===== config.mk =====
export PLATFORM = asap7
export DESIGN_NAME = rtc_bus_scheduler
export DESIGN_NICKNAME = d
export VERILOG_FILES = /design/src/rtl/rtc_bus_scheduler.sv
export SDC_FILE = /design/constraint.sdc
export NUM_CORES = 1
export LEC_CHECK = 0
export ABC_CLOCK_PERIOD_IN_PS = 230
export BUFFER_PORTS_ARGS = -buffer_cell BUFx2_ASAP7_75t_R
export CAP_MARGIN = 20
export CORE_ASPECT_RATIO = 0.7
export CORE_MARGIN = 2.5
export CORE_UTILIZATION = 50
export CORNER = BC
export DETAILED_ROUTE_END_ITERATION = 8
export PLACE_DENSITY_LB_ADDON = 0.25
export SETUP_SLACK_MARGIN = 20.0
export SYNTH_ARGS = -nofsm -noshare
export SYNTH_HDL_FRONTEND = slang
export SYNTH_SLANG_ARGS = --single-unit
export TNS_END_PERCENT = 50

===== constraint.sdc =====
# times in ps, capacitances in fF
create_clock -name clk -period 230 [get_ports clk]
set_input_delay 23 -clock clk [delete_from_list [all_inputs] [get_ports clk]]
set_output_delay 23 -clock clk [all_outputs]
set_load 1 [all_outputs]

===== src/rtl/rtc_bus_scheduler.sv =====
// Sequences RTC bus cycles: arbitrates edit-controller writes against periodic or
// forced read bursts, drives one start/done cycle at a time and aborts hung cycles.
module rtc_bus_scheduler #(
    parameter int unsigned REFRESH_CYCLES = 100000,
    parameter logic [7:0]  RD_BASE_ADDR   = 8'h21,
    parameter int unsigned RD_COUNT       = 6,
    parameter int unsigned TIMEOUT        = 255
) (
    input  logic       clk,
    input  logic       reset,
    input  logic       wr_req,
    input  logic [7:0] wr_addr,
    input  logic [7:0] wr_data,
    output logic       wr_ack,
    input  logic       rd_force,
    output logic       bus_start,
    output logic       bus_rw,
    output logic [7:0] bus_addr,
    output logic [7:0] bus_wdata,
    input  logic       bus_done,
    input  logic [7:0] bus_rdata,
    output logic       rd_valid,
    output logic [2:0] rd_index,
    output logic [7:0] rd_data,
    output logic       busy,
    output logic       err,
    output logic [1:0] estado
);

    localparam logic [1:0] IDLE  = 2'b00;
    localparam logic [1:0] START = 2'b01;
    localparam logic [1:0] WAIT  = 2'b10;
    localparam logic [1:0] NEXT  = 2'b11;

    localparam int unsigned CW = (REFRESH_CYCLES > 1) ? $clog2(REFRESH_CYCLES) : 1;
    localparam int unsigned TW = (TIMEOUT > 1) ? $clog2(TIMEOUT + 1) : 1;
    localparam logic [CW-1:0] CNT_LAST = CW'(REFRESH_CYCLES - 1);
    localparam logic [TW-1:0] TMO_LAST = TW'(TIMEOUT - 1);
    localparam logic [2:0]    IDX_LAST = 3'(RD_COUNT - 1);

    logic [1:0]    state_q, state_d;
    logic [CW-1:0] cnt_q, cnt_d;
    logic [TW-1:0] tmo_q, tmo_d;
    logic          pending_q, pending_d;
    logic          burst_q, burst_d;
    logic [2:0]    idx_q, idx_d;
    logic          rw_q, rw_d;
    logic [7:0]    addr_q, addr_d;
    logic [7:0]    wdata_q, wdata_d;
    logic          wr_ack_q, wr_ack_d;
    logic          rd_valid_q, rd_valid_d;
    logic [2:0]    rd_index_q, rd_index_d;
    logic [7:0]    rd_data_q, rd_data_d;
    logic          err_q, err_d;
    logic          refresh_tc;

    always_comb begin
        state_d    = state_q;
        tmo_d      = tmo_q;
        pending_d  = pending_q;
        burst_d    = burst_q;
        idx_d      = idx_q;
        rw_d       = rw_q;
        addr_d     = addr_q;
        wdata_d    = wdata_q;
        rd_index_d = rd_index_q;
        rd_data_d  = rd_data_q;
        wr_ack_d   = 1'b0;
        rd_valid_d = 1'b0;
        err_d      = 1'b0;

        refresh_tc = (cnt_q == CNT_LAST);
        cnt_d      = refresh_tc ? '0 : cnt_q + 1'b1;

        // Refresh requests arriving while a burst runs are dropped, not queued.
        if (!burst_q && (refresh_tc || rd_force)) begin
            pending_d = 1'b1;
        end

        case (state_q)
            IDLE: begin
                if (wr_req) begin
                    addr_d  = wr_addr;
                    wdata_d = wr_data;
                    rw_d    = 1'b0;
                    state_d = START;
                end else if (pending_q) begin
                    pending_d = 1'b0;
                    burst_d   = 1'b1;
                    idx_d     = 3'd0;
                    addr_d    = RD_BASE_ADDR;
                    rw_d      = 1'b1;
                    state_d   = START;
                end
            end
            START: begin
                tmo_d   = '0;
                state_d = WAIT;
            end
            WAIT: begin
                if (bus_done) begin
                    if (rw_q) begin
                        rd_valid_d = 1'b1;
                        rd_data_d  = bus_rdata;
                        rd_index_d = idx_q;
                    end else begin
                        wr_ack_d = 1'b1;
                    end
                    state_d = NEXT;
                end else if (tmo_q == TMO_LAST) begin
                    err_d   = 1'b1;
                    burst_d = 1'b0;
                    state_d = IDLE;
                end else begin
                    tmo_d = tmo_q + 1'b1;
                end
            end
            NEXT: begin
                // A completed read (rw_q=1) lets a waiting write cut in; a completed
                // write never re-issues itself while its requester drops wr_req.
                if (wr_req && rw_q) begin
                    addr_d  = wr_addr;
                    wdata_d = wr_data;
                    rw_d    = 1'b0;
                    state_d = START;
                end else if (burst_q && (idx_q < IDX_LAST)) begin
                    idx_d   = idx_q + 3'd1;
                    addr_d  = RD_BASE_ADDR + {5'd0, idx_q + 3'd1};
                    rw_d    = 1'b1;
                    state_d = START;
                end else begin
                    burst_d = 1'b0;
                    state_d = IDLE;
                end
            end
            default: state_d = IDLE;
        endcase
    end

    always_ff @(posedge clk) begin
        if (!reset) begin
            state_q    <= IDLE;
            cnt_q      <= '0;
            tmo_q      <= '0;
            pending_q  <= 1'b0;
            burst_q    <= 1'b0;
            idx_q      <= 3'd0;
            rw_q       <= 1'b0;
            addr_q     <= 8'd0;
            wdata_q    <= 8'd0;
            wr_ack_q   <= 1'b0;
            rd_valid_q <= 1'b0;
            rd_index_q <= 3'd0;
            rd_data_q  <= 8'd0;
            err_q      <= 1'b0;
        end else begin
            state_q    <= state_d;
            cnt_q      <= cnt_d;
            tmo_q      <= tmo_d;
            pending_q  <= pending_d;
            burst_q    <= burst_d;
            idx_q      <= idx_d;
            rw_q       <= rw_d;
            addr_q     <= addr_d;
            wdata_q    <= wdata_d;
            wr_ack_q   <= wr_ack_d;
            rd_valid_q <= rd_valid_d;
            rd_index_q <= rd_index_d;
            rd_data_q  <= rd_data_d;
            err_q      <= err_d;
        end
    end

    assign bus_start = (state_q == START);
    assign bus_rw    = rw_q;
    assign bus_addr  = addr_q;
    assign bus_wdata = wdata_q;
    assign wr_ack    = wr_ack_q;
    assign rd_valid  = rd_valid_q;
    assign rd_index  = rd_index_q;
    assign rd_data   = rd_data_q;
    assign err       = err_q;
    assign busy      = (state_q != IDLE);
    assign estado    = state_q;

endmodule

## After elaboration in Yosys (flattened, before gate mapping)

Cells that the tools add are included.

| word-level totals | value |
|---|---|
| bits in registers | 63 |
| bits of input ports | 29 |
| output and inout bits | 35 |

| cells by class | value |
|---|---|
| $add $sub $neg | 4 |
| magnitude comparators | 1 |
| equal/unequal tests | 18 |
| muxes and demuxes | 41 |
| bitwise gates (word level) | 2 |
| reductions and logical operators | 20 |

Operator list:

| kind | count |
|---|---|
| $mux W8 | 8 |
| $pmux W8 S2 | 3 |
| $ne A2 B2 Y1 const B | 10 |
| $mux W1 | 18 |
| $add A17 B1 Y17 const B | 1 |
| $eq A17 B17 Y1 const B | 1 |
| $reduce_and A3 Y1 | 5 |
| $mux W3 | 4 |
| $ne A3 B3 Y1 const B | 3 |
| $add A8 B1 Y8 const B | 1 |
| $eq A8 B8 Y1 const B | 1 |
| $mux W2 | 4 |
| $pmux W2 S4 | 1 |
| $add A6 B3 Y7 const A | 1 |
| $reduce_and A7 Y1 | 1 |
| $pmux W3 S2 | 1 |
| $reduce_bool A2 Y1 | 3 |
| $reduce_and A5 Y1 | 1 |
| $eq A2 B2 Y1 const B | 2 |
| $add A3 B1 Y3 const B | 1 |
| $logic_and A1 B1 Y1 | 3 |
| $lt A3 B3 Y1 const B | 1 |
| $pmux W1 S3 | 1 |
| $reduce_bool A3 Y1 | 1 |
| 9 further kinds | 10 |

## Depth between registers and ports, before layout

Gate-level depths: netlist of the first run.

| logic depth | value |
|---|---|
| depth in word-level cells | 7 |
| depth in mapped cells | 7 |
| depth with buffers taken out | 5 |

## Worst setup path before layout of the first run

No wires, ideal clock.

| timing | value |
|---|---|
| path type | reg2reg |
| from | register cnt_q[0] |
| to | register cnt_q[10] |
| library setup time | 15.2 ps |
| arrival | 181.2 ps |
| data required time | 214.8 ps |
| path slack | 33.6 ps |
| cell stages (with the launch flop) | 6 |
| path buffers | 1 |
| clock period less this slack | 196.4 ps |
| path through | DFFHQNx1 > OR5x1 > OR5x1 > BUFx6f > OAI21x1 > OA211x2 |

| on the way | value |
|---|---|
| longest elaborated chain between the ends | 2 |

Ends and longest elaborated chain:

| item | RTL line | source |
|---|---|---|
| start: declaration | 42 | `logic [CW-1:0] cnt_q, cnt_d;` |
| start signal: assignment | 158 | `cnt_q <= cnt_d;` |
| branches (longest 2 deep; another with $add A17 B1 Y17) | n/a |  |

Several ways; the timed one is not identified.
A chain may end at the register's enable or synchronous reset.

## Worst setup path after layout of the first run

| timing | value |
|---|---|
| from | register cnt_q[0] |
| to | register cnt_q[14] |

The elaborated chain is that of the path after synthesis.

==> out/results.tsv, run 1 <==
stage	metric	value	unit
outcome	run_status	completed	
layout	antennaDiodeCount	0	
sta	transition_time_at_the_pin_with_the_least_slew_margin	86.6	ps
yosys	synth-seq-cells	63	
layout	post-route-cell-area	53.2	µm²
global_route	grt_max_degree	35	
drt	drt_iter0_drc	78	
layout	fillers	432	
hold_path	hold_depth	4	
yosys	mappedNetlistArea	44.2	µm²
critical_path	worst_r2r_endpoint	cnt_q[14]$_SDFF_PP0_	
layout	fin_nets	456	
drt	avgViaCountPerCell	6.71	
floorplanning	ioPinCount	64	
sta	timing.final.crit_period	198	ps
clock_tree	clock_tree.htree_level_count	3	
yosys	synth.yosys.seq_area_share	0.416	
drt	wl_per_cell	1.88	µm
critical_path	crit_path_max_fanout	16	
clock_tree	tritoncts	built	
sta	rsz0062_at_grt	no	
floorplanning	core_region_area	84.5	µm²
layout	mostFrequentLayoutCell	BUFx2	
sta	finalMaxSlewViolations	0	
power_and_ir_drop	power_report.internal_total	0.953	mW
place	dp_cells	451	
floorplanning	dieArea	209	µm²
yosys	yosysWarningCount	1	
place	detailedPlacementHpwl	679	µm
global_route	grt_usage	0.0533	
layout	mostFrequentLayoutCells	BUFx2, DFFHQNx1, INVx1	
clock_tree	cts.sink_count	63	
power_and_ir_drop	power.static_leakage	32.2	nW
floorplanning	initial_core_util	0.523	
layout	post_route_cells_drive_above_1_share	0.437	
layout	final-seq-area	18.4	µm²
critical_path	endpoint_kind	register	
yosys	avgSynthCellArea	0.129	µm²
power_and_ir_drop	p_seq_frac	0.409	
power_and_ir_drop	combinationalPowerShare	0.321	
drt	route.final.wire_length	913	µm
global_route	grt_first_pass_wirelength	1460	µm
sta	fmax	5050	MHz
yosys	synth_top_cells_by_area	DFFHQNx1, OA211x2, INVx1	
clock_tree	worst_skew_pair.late_latency	45	ps
sta	clock-skew-final	2.34	ps
clock_tree	num_cts_buffers	9	
sta	fin_tns_setup	0	ps
sta	setup-violations-final	0	
power_and_ir_drop	power.ir.vdd_worst	11600	µV
layout	multi_input_comb_area	21.8	µm²
layout	non_filler_instances	486	
floorplanning	die_x	16.2	µm
power_and_ir_drop	switching_share	0.305	
critical_path	critical_path_required	273	ps
layout	final_util	0.629	
global_route	first_global_vias	3001	
hold_path	hold_path_startpoint	rd_force	
critical_path	r2r_setup_slack	32	ps
place	post_dp_cell_area	49.6	µm²
layout	signed_area_change_from_the_synthesized_netlist_to_the_final_layout	20.2	%
place	globalplace.congestion	0.532	
run	max_cap_violations	0	
global_route	globalRouteOverflowTotal	0	
critical_path	setup.worst_path.class	register to register	
clock_tree	worst_setup_hold_path_clk_slew	15	ps
yosys	synth_ff_type	DFFHQNx1	
floorplanning	floorplan_die_height	12.9	µm
hold_path	worst_hold_path.endpoint	pending_q$_SDFF_PN0_	
drt	routed-via-count	3261	
critical_path	startpoint_class_of_the_critical_path	register	
critical_path	reg2regPathDepth	4	
drt	ant_nets	0	
clock_tree	cts_root_buf	BUFx4	
critical_path	worst_r2r_startpoint	cnt_q[0]$_SDFF_PP0_	
sta	worst_hold_slack	2.83	ps
sta	fin_crit_sh	0.860	
drt	drc	0	
drt	drt_first_pass_iters	4	
clock_tree	clock_tree.buffer_depth	2	
yosys	synth_top_area_share	0.416	
floorplanning	row_count	28	
power_and_ir_drop	powerDensity	25800	nW/µm²
yosys	postSynthCellCount	342	
power_and_ir_drop	p_switching	0.418	mW
yosys	postSynthNetCount	371	
yosys	synth.largest_area_cell	DFFHQNx1	
sta	max-slew-margin-rel	0.729	
place	place.port_buffers	63	
sta	final_hold_viol_count	0	
yosys	synthDistinctLibCells	35	
power_and_ir_drop	power_frac_clock	0.269	
hold_path	hp-class	input pin to register	
yosys	async_reset_ff_frac	0	
critical_path	arrival_time_at_the_worst_endpoint	241	ps
-- power groups by stage --
stage	logic, mW	registers [mW]	clock network (mW)
after floorplan	0.353	0.562	0
after global placement	0.434	0.574	0
after detailed placement	0.434	0.576	0
after CTS	0.445	0.561	0.374
after global routing	0.468	0.566	0.386
final	0.441	0.562	0.369
-- cell families (layout without fill, tap and decap cells) --
group / after synthesis / count (layout) / share of synthesized area
AO/OA/AOI/OAI: 97 / 97 / 0.261
XOR/XNOR: 4 / 4 / 0.0145
buffers and inverters: 75 / 163 / 0.0904
flip-flops: 63 / 63 / 0.416
AND/OR/NAND/NOR: 103 / 103 / 0.218
-- metal layers --
metal	vias up	GRT usage	wire length [µm]
M4	39	0.0242	89
M2	1690	0.131	412
M1	1349	-	-
M3	183	0.0863	362
M5	0	0.0205	48
M7	-	0	0
M6	0	0	0
-- worst max path at each step --
| stage | from | end | slack, ps | depth (start not counted) |
|---|---|---|---|---|
| 2_1_floorplan | cnt_q[0]$_SDFF_PP0_ | cnt_q[10]$_SDFF_PP0_ | 34 | 5 |
| 3_3_place_gp | cnt_q[0]$_SDFF_PP0_ | cnt_q[14]$_SDFF_PP0_ | 31 | 4 |
| 3_5_place_dp | cnt_q[0]$_SDFF_PP0_ | cnt_q[10]$_SDFF_PP0_ | 28 | 4 |
| 4_1_cts | estado[1]$_SDFFE_PN0P_ | estado[1] | 28 | 3 |
| 5_1_grt | estado[1]$_SDFFE_PN0P_ | estado[1] | 24 | 3 |
| 6_report | cnt_q[0]$_SDFF_PP0_ | cnt_q[14]$_SDFF_PP0_ | 32 | 4 |
-- Yosys cell counts, types with 2 or more instances --
| master | n |
|---|---|
| DFFHQNx1 | 63 |
| INVx1 | 57 |
| OA211x2 | 37 |
| NAND2x1 | 25 |
| OA21x2 | 19 |
| AND3x1 | 17 |
| AO21x1 | 14 |
| OR3x1 | 13 |
| NOR2x1 | 12 |
| BUFx2 | 11 |
| AND2x2 | 10 |
| OAI21x1 | 9 |
| OR4x1 | 7 |
| OR5x1 | 6 |
| OR2x2 | 5 |
| AOI211x1 | 4 |
| BUFx3 | 4 |
| AOI21x1 | 3 |
| NOR3x1 | 3 |
| XOR2x2 | 3 |
| AND4x1 | 2 |
| AO221x1 | 2 |
| AO22x1 | 2 |
| AOI22x1 | 2 |
| BUFx6f | 2 |
-- final cells by class --
| cell class | instances | share of cell area |
|---|---|---|
| multi-input combinational | 204 | 0.411 |
| tap | 56 | 0.0307 |
| timing repair buffer | 91 | 0.127 |
| sequential | 63 | 0.346 |
| clock buffer | 13 | 0.0365 |
| clock inverter | 1 | 0.00137 |
| inverter | 58 | 0.0480 |
-- per-stage QoR --
stage               worst slack (ps)  power [mW]
global placement                31.4        1.01
CTS                             27.8        1.38
detailed placement              27.8        1.01
global route                    24.4        1.42
floorplan                       33.6       0.915
finish                          32.2        1.37
-- worst max-delay path: stages, from the launching register on --
cell	delay, ps
DFFHQNx1	51
OR4x1	36
OR5x1	38
OA31x2	32
OA211x2	36
-- registers in the layout, summed over array words and instances, names as in the netlist --
name       cells
burst_q        1
tmo_q          8
bus_addr       8
err            1
cnt_q         17
estado         2
bus_wdata      8
wr_ack         1
idx_q          3
pending_q      1
rd_valid       1
rd_index       3
bus_rw         1
rd_data        8
-- what timing repair did --
action,CTS,global route
resized for setup,0,1
endpoints found under the hold margin,20,1
setup buffers,0,0
hold buffers,20,1
endpoints found under the setup margin,0,1
Note: power is estimated with default switching activity, not from simulation.
==> run 2, diff against run 1 <==
--- a/config.mk
+++ b/config.mk
@@ -12,6 +12,7 @@
 export CORE_MARGIN = 2.5
 export CORE_UTILIZATION = 50
 export CORNER = BC
+export CTS_BUF_LIST = BUFx16f_ASAP7_75t_R
 export DETAILED_ROUTE_END_ITERATION = 8
 export PLACE_DENSITY_LB_ADDON = 0.25
 export SETUP_SLACK_MARGIN = 20.0
==> out/results.tsv, run 2 (synthesis gave the netlist of run 1 again) <==
stage	metric	value	unit
outcome	run_status	completed	
critical_path	reg2regPathDepth	4	
drt	drc	0	
sta	setup-violations-final	0	
global_route	m3_usage	0.0874	
drt	wl_per_cell	1.97	µm
critical_path	r2r_setup_slack	29	ps
clock_tree	post-cts-setup-buffers	0	
sta	transition_time_at_the_pin_with_the_least_slew_margin	87.5	ps
floorplanning	floorplan_die_height	12.9	µm
drt	drt_first_pass_iters	3	
critical_path	crit_path_max_fanout	16	
layout	signed_area_change_from_the_synthesized_netlist_to_the_final_layout	20.0	%
sta	timing.final.crit_period	201	ps
hold_path	hp-class	input pin to register	
critical_path	worst_r2r_endpoint	cnt_q[14]$_SDFF_PP0_	
layout	largest-register	cnt_q	
clock_tree	clock_tree.htree_level_count	3	
global_route	grt_first_pass_wirelength	1460	µm
power_and_ir_drop	total_power	1.59	mW
hold_path	worst_hold_path.endpoint	pending_q$_SDFF_PN0_	
sta	worst_slack	29.0	ps
hold_path	hold_depth	3	
sta	fin_tns_setup	0	ps
global_route	grt_max_degree	35	
power_and_ir_drop	p_switching	0.461	mW
power_and_ir_drop	power.static_leakage	32.9	nW
critical_path	arrival_time_at_the_worst_endpoint	231	ps
clock_tree	worst_setup_hold_path_clk_slew	8	ps
power_and_ir_drop	switching_share	0.290	
clock_tree	cts_resized	0	
run	max_cap_violations	0	
power_and_ir_drop	power_report.internal_total	1.13	mW
power_and_ir_drop	power_frac_clock	0.371	
sta	max-slew-margin-rel	0.727	
global_route	grt_use_m4	0.0270	
power_and_ir_drop	powerDensity	30000	nW/µm²
power_and_ir_drop	power.ir.vdd_worst	17700	µV
clock_tree	clock_tree.buffer_depth	2	
floorplanning	row_count	28	
global_route	globalRoute.busiestLayer	M2	
critical_path	setup.worst_path.class	register to register	
sta	worst_hold_slack	1.84	ps
floorplanning	core_region_area	84.5	µm²
drt	ant_nets	0	
layout	largest_register_ffs	17	
place	detailedPlacementHpwl	679	µm
critical_path	critical_path_required	260	ps
power_and_ir_drop	combinationalPowerShare	0.273	
layout	multi_input_comb_area	21.8	µm²
sta	fmax	4970	MHz
drt	avgViaCountPerCell	6.85	
hold_path	hold_path_startpoint	rd_force	
layout	fillers	447	
layout	final-seq-area	18.4	µm²
clock_tree	num_cts_buffers	9	
sta	fin_crit_sh	0.874	
floorplanning	die_x	16.2	µm
layout	fin_nets	435	
place	globalplace.congestion	0.532	
layout	antennaDiodeCount	0	
sta	rsz0062_at_grt	no	
sta	final_hold_viol_count	0	
drt	route.final.wire_length	916	µm
critical_path	endpoint_kind	register	
sta	clock-skew-final	2.32	ps
critical_path	startpoint_class_of_the_critical_path	register	
global_route	first_global_vias	2924	
clock_tree	cts.sink_count	63	
clock_tree	postCtsHoldBufs	0	
critical_path	worst_r2r_startpoint	cnt_q[0]$_SDFF_PP0_	
drt	drt_iter0_drc	77	
global_route	globalRouteOverflowTotal	0	
global_route	groute.layer.m2.usage	0.132	
place	place.port_buffers	63	
clock_tree	worst_skew_pair.late_latency	36	ps
clock_tree	cts_root_buf	BUFx16f	
drt	routed-via-count	3187	
global_route	grt_usage	0.0539	
sta	finalMaxSlewViolations	0	
floorplanning	ioPinCount	64	
floorplanning	dieArea	209	µm²
place	pre_cts_ws	27.8	ps
floorplanning	initial_core_util	0.523	
layout	mostFrequentLayoutCells	DFFHQNx1, BUFx2, INVx1	
power_and_ir_drop	p_seq_frac	0.356	
layout	post_route_cells_drive_above_1_share	0.406	
clock_tree	tritoncts	built	
run 2: cell count changes in the layout (fill, tap and decap cells not counted):
cell      before  now
BUFx12         2    0
BUFx16f        0   10
BUFx2         84   63
BUFx24         1    0
BUFx4          9    0
BUFx4f         1    0
DFFHQNx1      62   63
DFFHQNx2       1    0
INVx2          1    4
run 2: through the flow:
stage                     area [µm²]  utilization  std cells
after floorplan                 44.2            -        342
after global placement          49.6        0.587        451
after detailed placement        49.6        0.587        451
after CTS                       53.1        0.628        465
after global routing            53.1        0.628        465
final                           53.1        0.628        465
run 2: metal layers:
metal	wire [µm]	vias up
M7	0	-
M6	0	0
M5	38	0
M4	87	38
M3	373	181
M2	417	1661
M1	-	1307
run 2: power groups by stage:
stage	Combinational (mW)	Clock, mW	Sequential (mW)
6_report	0.434	0.591	0.566
5_1_grt	0.462	0.607	0.570
4_1_cts	0.439	0.593	0.567
3_5_place_dp	0.434	0	0.576
3_3_place_gp	0.434	0	0.574
2_1_floorplan	0.353	0	0.562
run 2: area by class of cell:
cell class / instances / share of cell area
multi-input cells: 204 / 0.412
flip-flops and latches: 63 / 0.346
inverters: 58 / 0.0481
clock buffers: 10 / 0.0605
repair buffers: 70 / 0.0981
clock inverters: 4 / 0.00467
well taps: 56 / 0.0308
run 2: how the worst max path moves through the flow:
stage                            to           startpoint  cells after the start  slack, ps
6_report       cnt_q[14]$_SDFF_PP0_  cnt_q[0]$_SDFF_PP0_                      4         29
5_1_grt        cnt_q[14]$_SDFF_PP0_  cnt_q[0]$_SDFF_PP0_                      4         24
4_1_cts        cnt_q[13]$_SDFF_PP0_  cnt_q[0]$_SDFF_PP0_                      4         29
3_5_place_dp   cnt_q[10]$_SDFF_PP0_  cnt_q[0]$_SDFF_PP0_                      4         28
3_3_place_gp   cnt_q[14]$_SDFF_PP0_  cnt_q[0]$_SDFF_PP0_                      4         31
2_1_floorplan  cnt_q[10]$_SDFF_PP0_  cnt_q[0]$_SDFF_PP0_                      5         34
run 2: worst max-delay path, cell delays in order (launching register included):
cell and delay (ps):
DFFHQNx1 50, OR4x1 37, OR5x1 38, OA31x2 32, OA211x2 36
==> run 3, diff against run 2 <==
--- a/config.mk
+++ b/config.mk
@@ -14,6 +14,7 @@
 export CORNER = BC
 export CTS_BUF_LIST = BUFx16f_ASAP7_75t_R
 export DETAILED_ROUTE_END_ITERATION = 8
+export HOLD_SLACK_MARGIN = 12.0
 export PLACE_DENSITY_LB_ADDON = 0.25
 export SETUP_SLACK_MARGIN = 20.0
 export SYNTH_ARGS = -nofsm -noshare
==> out/results.tsv, run 3 (synthesis gave the netlist of run 1 again) <==
stage	metric	value	unit
critical_path	arrival_time_at_the_worst_endpoint	233	ps
layout	final_util	0.645	
sta	finalMaxSlewViolations	0	
sta	fin_crit_sh	0.877	
drt	wl_per_cell	1.93	µm
critical_path	critical_path_required	261	ps
global_route	grt_max_degree	35	
layout	mostFrequentLayoutCell	BUFx2	
layout	mostFrequentLayoutCells	BUFx2, DFFHQNx1, INVx1	
sta	setup-violations-final	0	
power_and_ir_drop	power.static_leakage	33.8	nW
layout	largest-register	cnt_q	
drt	ant_nets	0	
clock_tree	worst_skew_pair.late_latency	37	ps
global_route	grt_usage	0.0552	
drt	drt_first_pass_iters	2	
clock_tree	worst_setup_hold_path_clk_slew	8	ps
drt	detail_route.wirelength.m2	416	µm
clock_tree	clock_tree.buffer_depth	2	
floorplanning	row_count	28	
sta	timing.final.crit_period	202	ps
drt	route.final.wire_length	938	µm
clock_tree	post-cts-setup-buffers	0	
outcome	run_status	completed	
floorplanning	die_x	16.2	µm
hold_path	hp-class	input pin to register	
floorplanning	core_region_area	84.5	µm²
layout	largest_register_ffs	17	
clock_tree	cts_root_buf	BUFx16f	
sta	worst_hold_slack	13.1	ps
drt	dr_wl_m4	89	µm
floorplanning	dieArea	209	µm²
run	max_cap_violations	0	
sta	worst_slack	28.3	ps
drt	drt_iter0_drc	73	
layout	antennaDiodeCount	0	
clock_tree	cts_resized	0	
critical_path	endpoint_kind	register	
critical_path	setup.worst_path.class	register to register	
sta	clock-skew-final	3.05	ps
critical_path	crit_path_max_fanout	16	
global_route	first_global_vias	3011	
layout	fin_nets	455	
sta	fmax	4960	MHz
layout	post_route_cells_drive_above_1_share	0.434	
place	place.port_buffers	63	
place	globalplace.congestion	0.532	
drt	drc	0	
drt	avgViaCountPerCell	6.75	
sta	max-slew-margin-rel	0.728	
floorplanning	initial_core_util	0.523	
floorplanning	floorplan_die_height	12.9	µm
clock_tree	clock_tree.htree_level_count	3	
floorplanning	ioPinCount	64	
place	detailedPlacementHpwl	679	µm
global_route	grt_first_pass_wirelength	1500	µm
place	pre_cts_ws	27.8	ps
clock_tree	num_cts_buffers	9	
power_and_ir_drop	power.ir.vdd_worst	17800	µV
global_route	globalRouteOverflowTotal	0	
critical_path	startpoint_class_of_the_critical_path	register	
drt	routed-via-count	3274	
drt	routed-wl-m3	386	µm
sta	rsz0062_at_grt	no	
clock_tree	cts.sink_count	63	
sta	fin_tns_setup	0	ps
power_and_ir_drop	powerDensity	29300	nW/µm²
layout	signed_area_change_from_the_synthesized_netlist_to_the_final_layout	23.3	%
clock_tree	postCtsHoldBufs	20	
sta	final_hold_viol_count	0	
sta	transition_time_at_the_pin_with_the_least_slew_margin	87.2	ps
clock_tree	tritoncts	built	
run 3: path summary, 6_finish.rpt:
path	cells after the start	end	startpoint	slack, ps
worst max-delay path	4	cnt_q[10]$_SDFF_PP0_	cnt_q[0]$_SDFF_PP0_	28
worst min-delay path	4	pending_q$_SDFF_PN0_	rd_force	13
worst max register to register	4	cnt_q[10]$_SDFF_PP0_	cnt_q[0]$_SDFF_PP0_	28
worst min register to register	1	wr_ack$_SDFF_PN0_	bus_rw$_SDFFE_PN0P_	45
run 3: cell type report:
type | count | area [µm²]
Sequential cell | 63 | 18.4
Fill cell | 433 | 30.0
Clock inverter | 4 | 0.248
Clock buffer | 10 | 3.21
Multi-Input combinational cell | 204 | 21.8
Inverter | 58 | 2.55
Timing Repair Buffer | 90 | 6.66
Tap cell | 56 | 1.63
run 3: where the power goes:
| part | total (mW) | internal [mW] | switching, mW |
|---|---|---|---|
| Combinational | 0.442 | 0.220 | 0.222 |
| Clock | 0.590 | 0.399 | 0.191 |
| Sequential | 0.566 | 0.516 | 0.0504 |
run 3: routing by layer:
metal	global-route usage	up-vias	share of wire
M1	-	1347	-
M2	0.131	1700	0.44
M3	0.0912	188	0.41
M4	0.0279	39	0.095
M5	0.0207	0	0.048
M6	0	0	0
M7	0	-	0
run 3: worst max-delay path: stages (launching register included):
cell and delay, ps:
DFFHQNx1 49, OR4x1 37, OR5x1 39, OA31x2 33
OA211x2 36
run 3: through the flow:
step	total power [mW]	cell area, µm²	instances
after floorplan	0.915	44.2	342
after global placement	1.01	49.6	451
after detailed placement	1.01	49.6	451
after CTS	1.61	54.5	485
after global routing	1.65	54.5	485
final	1.60	54.5	485
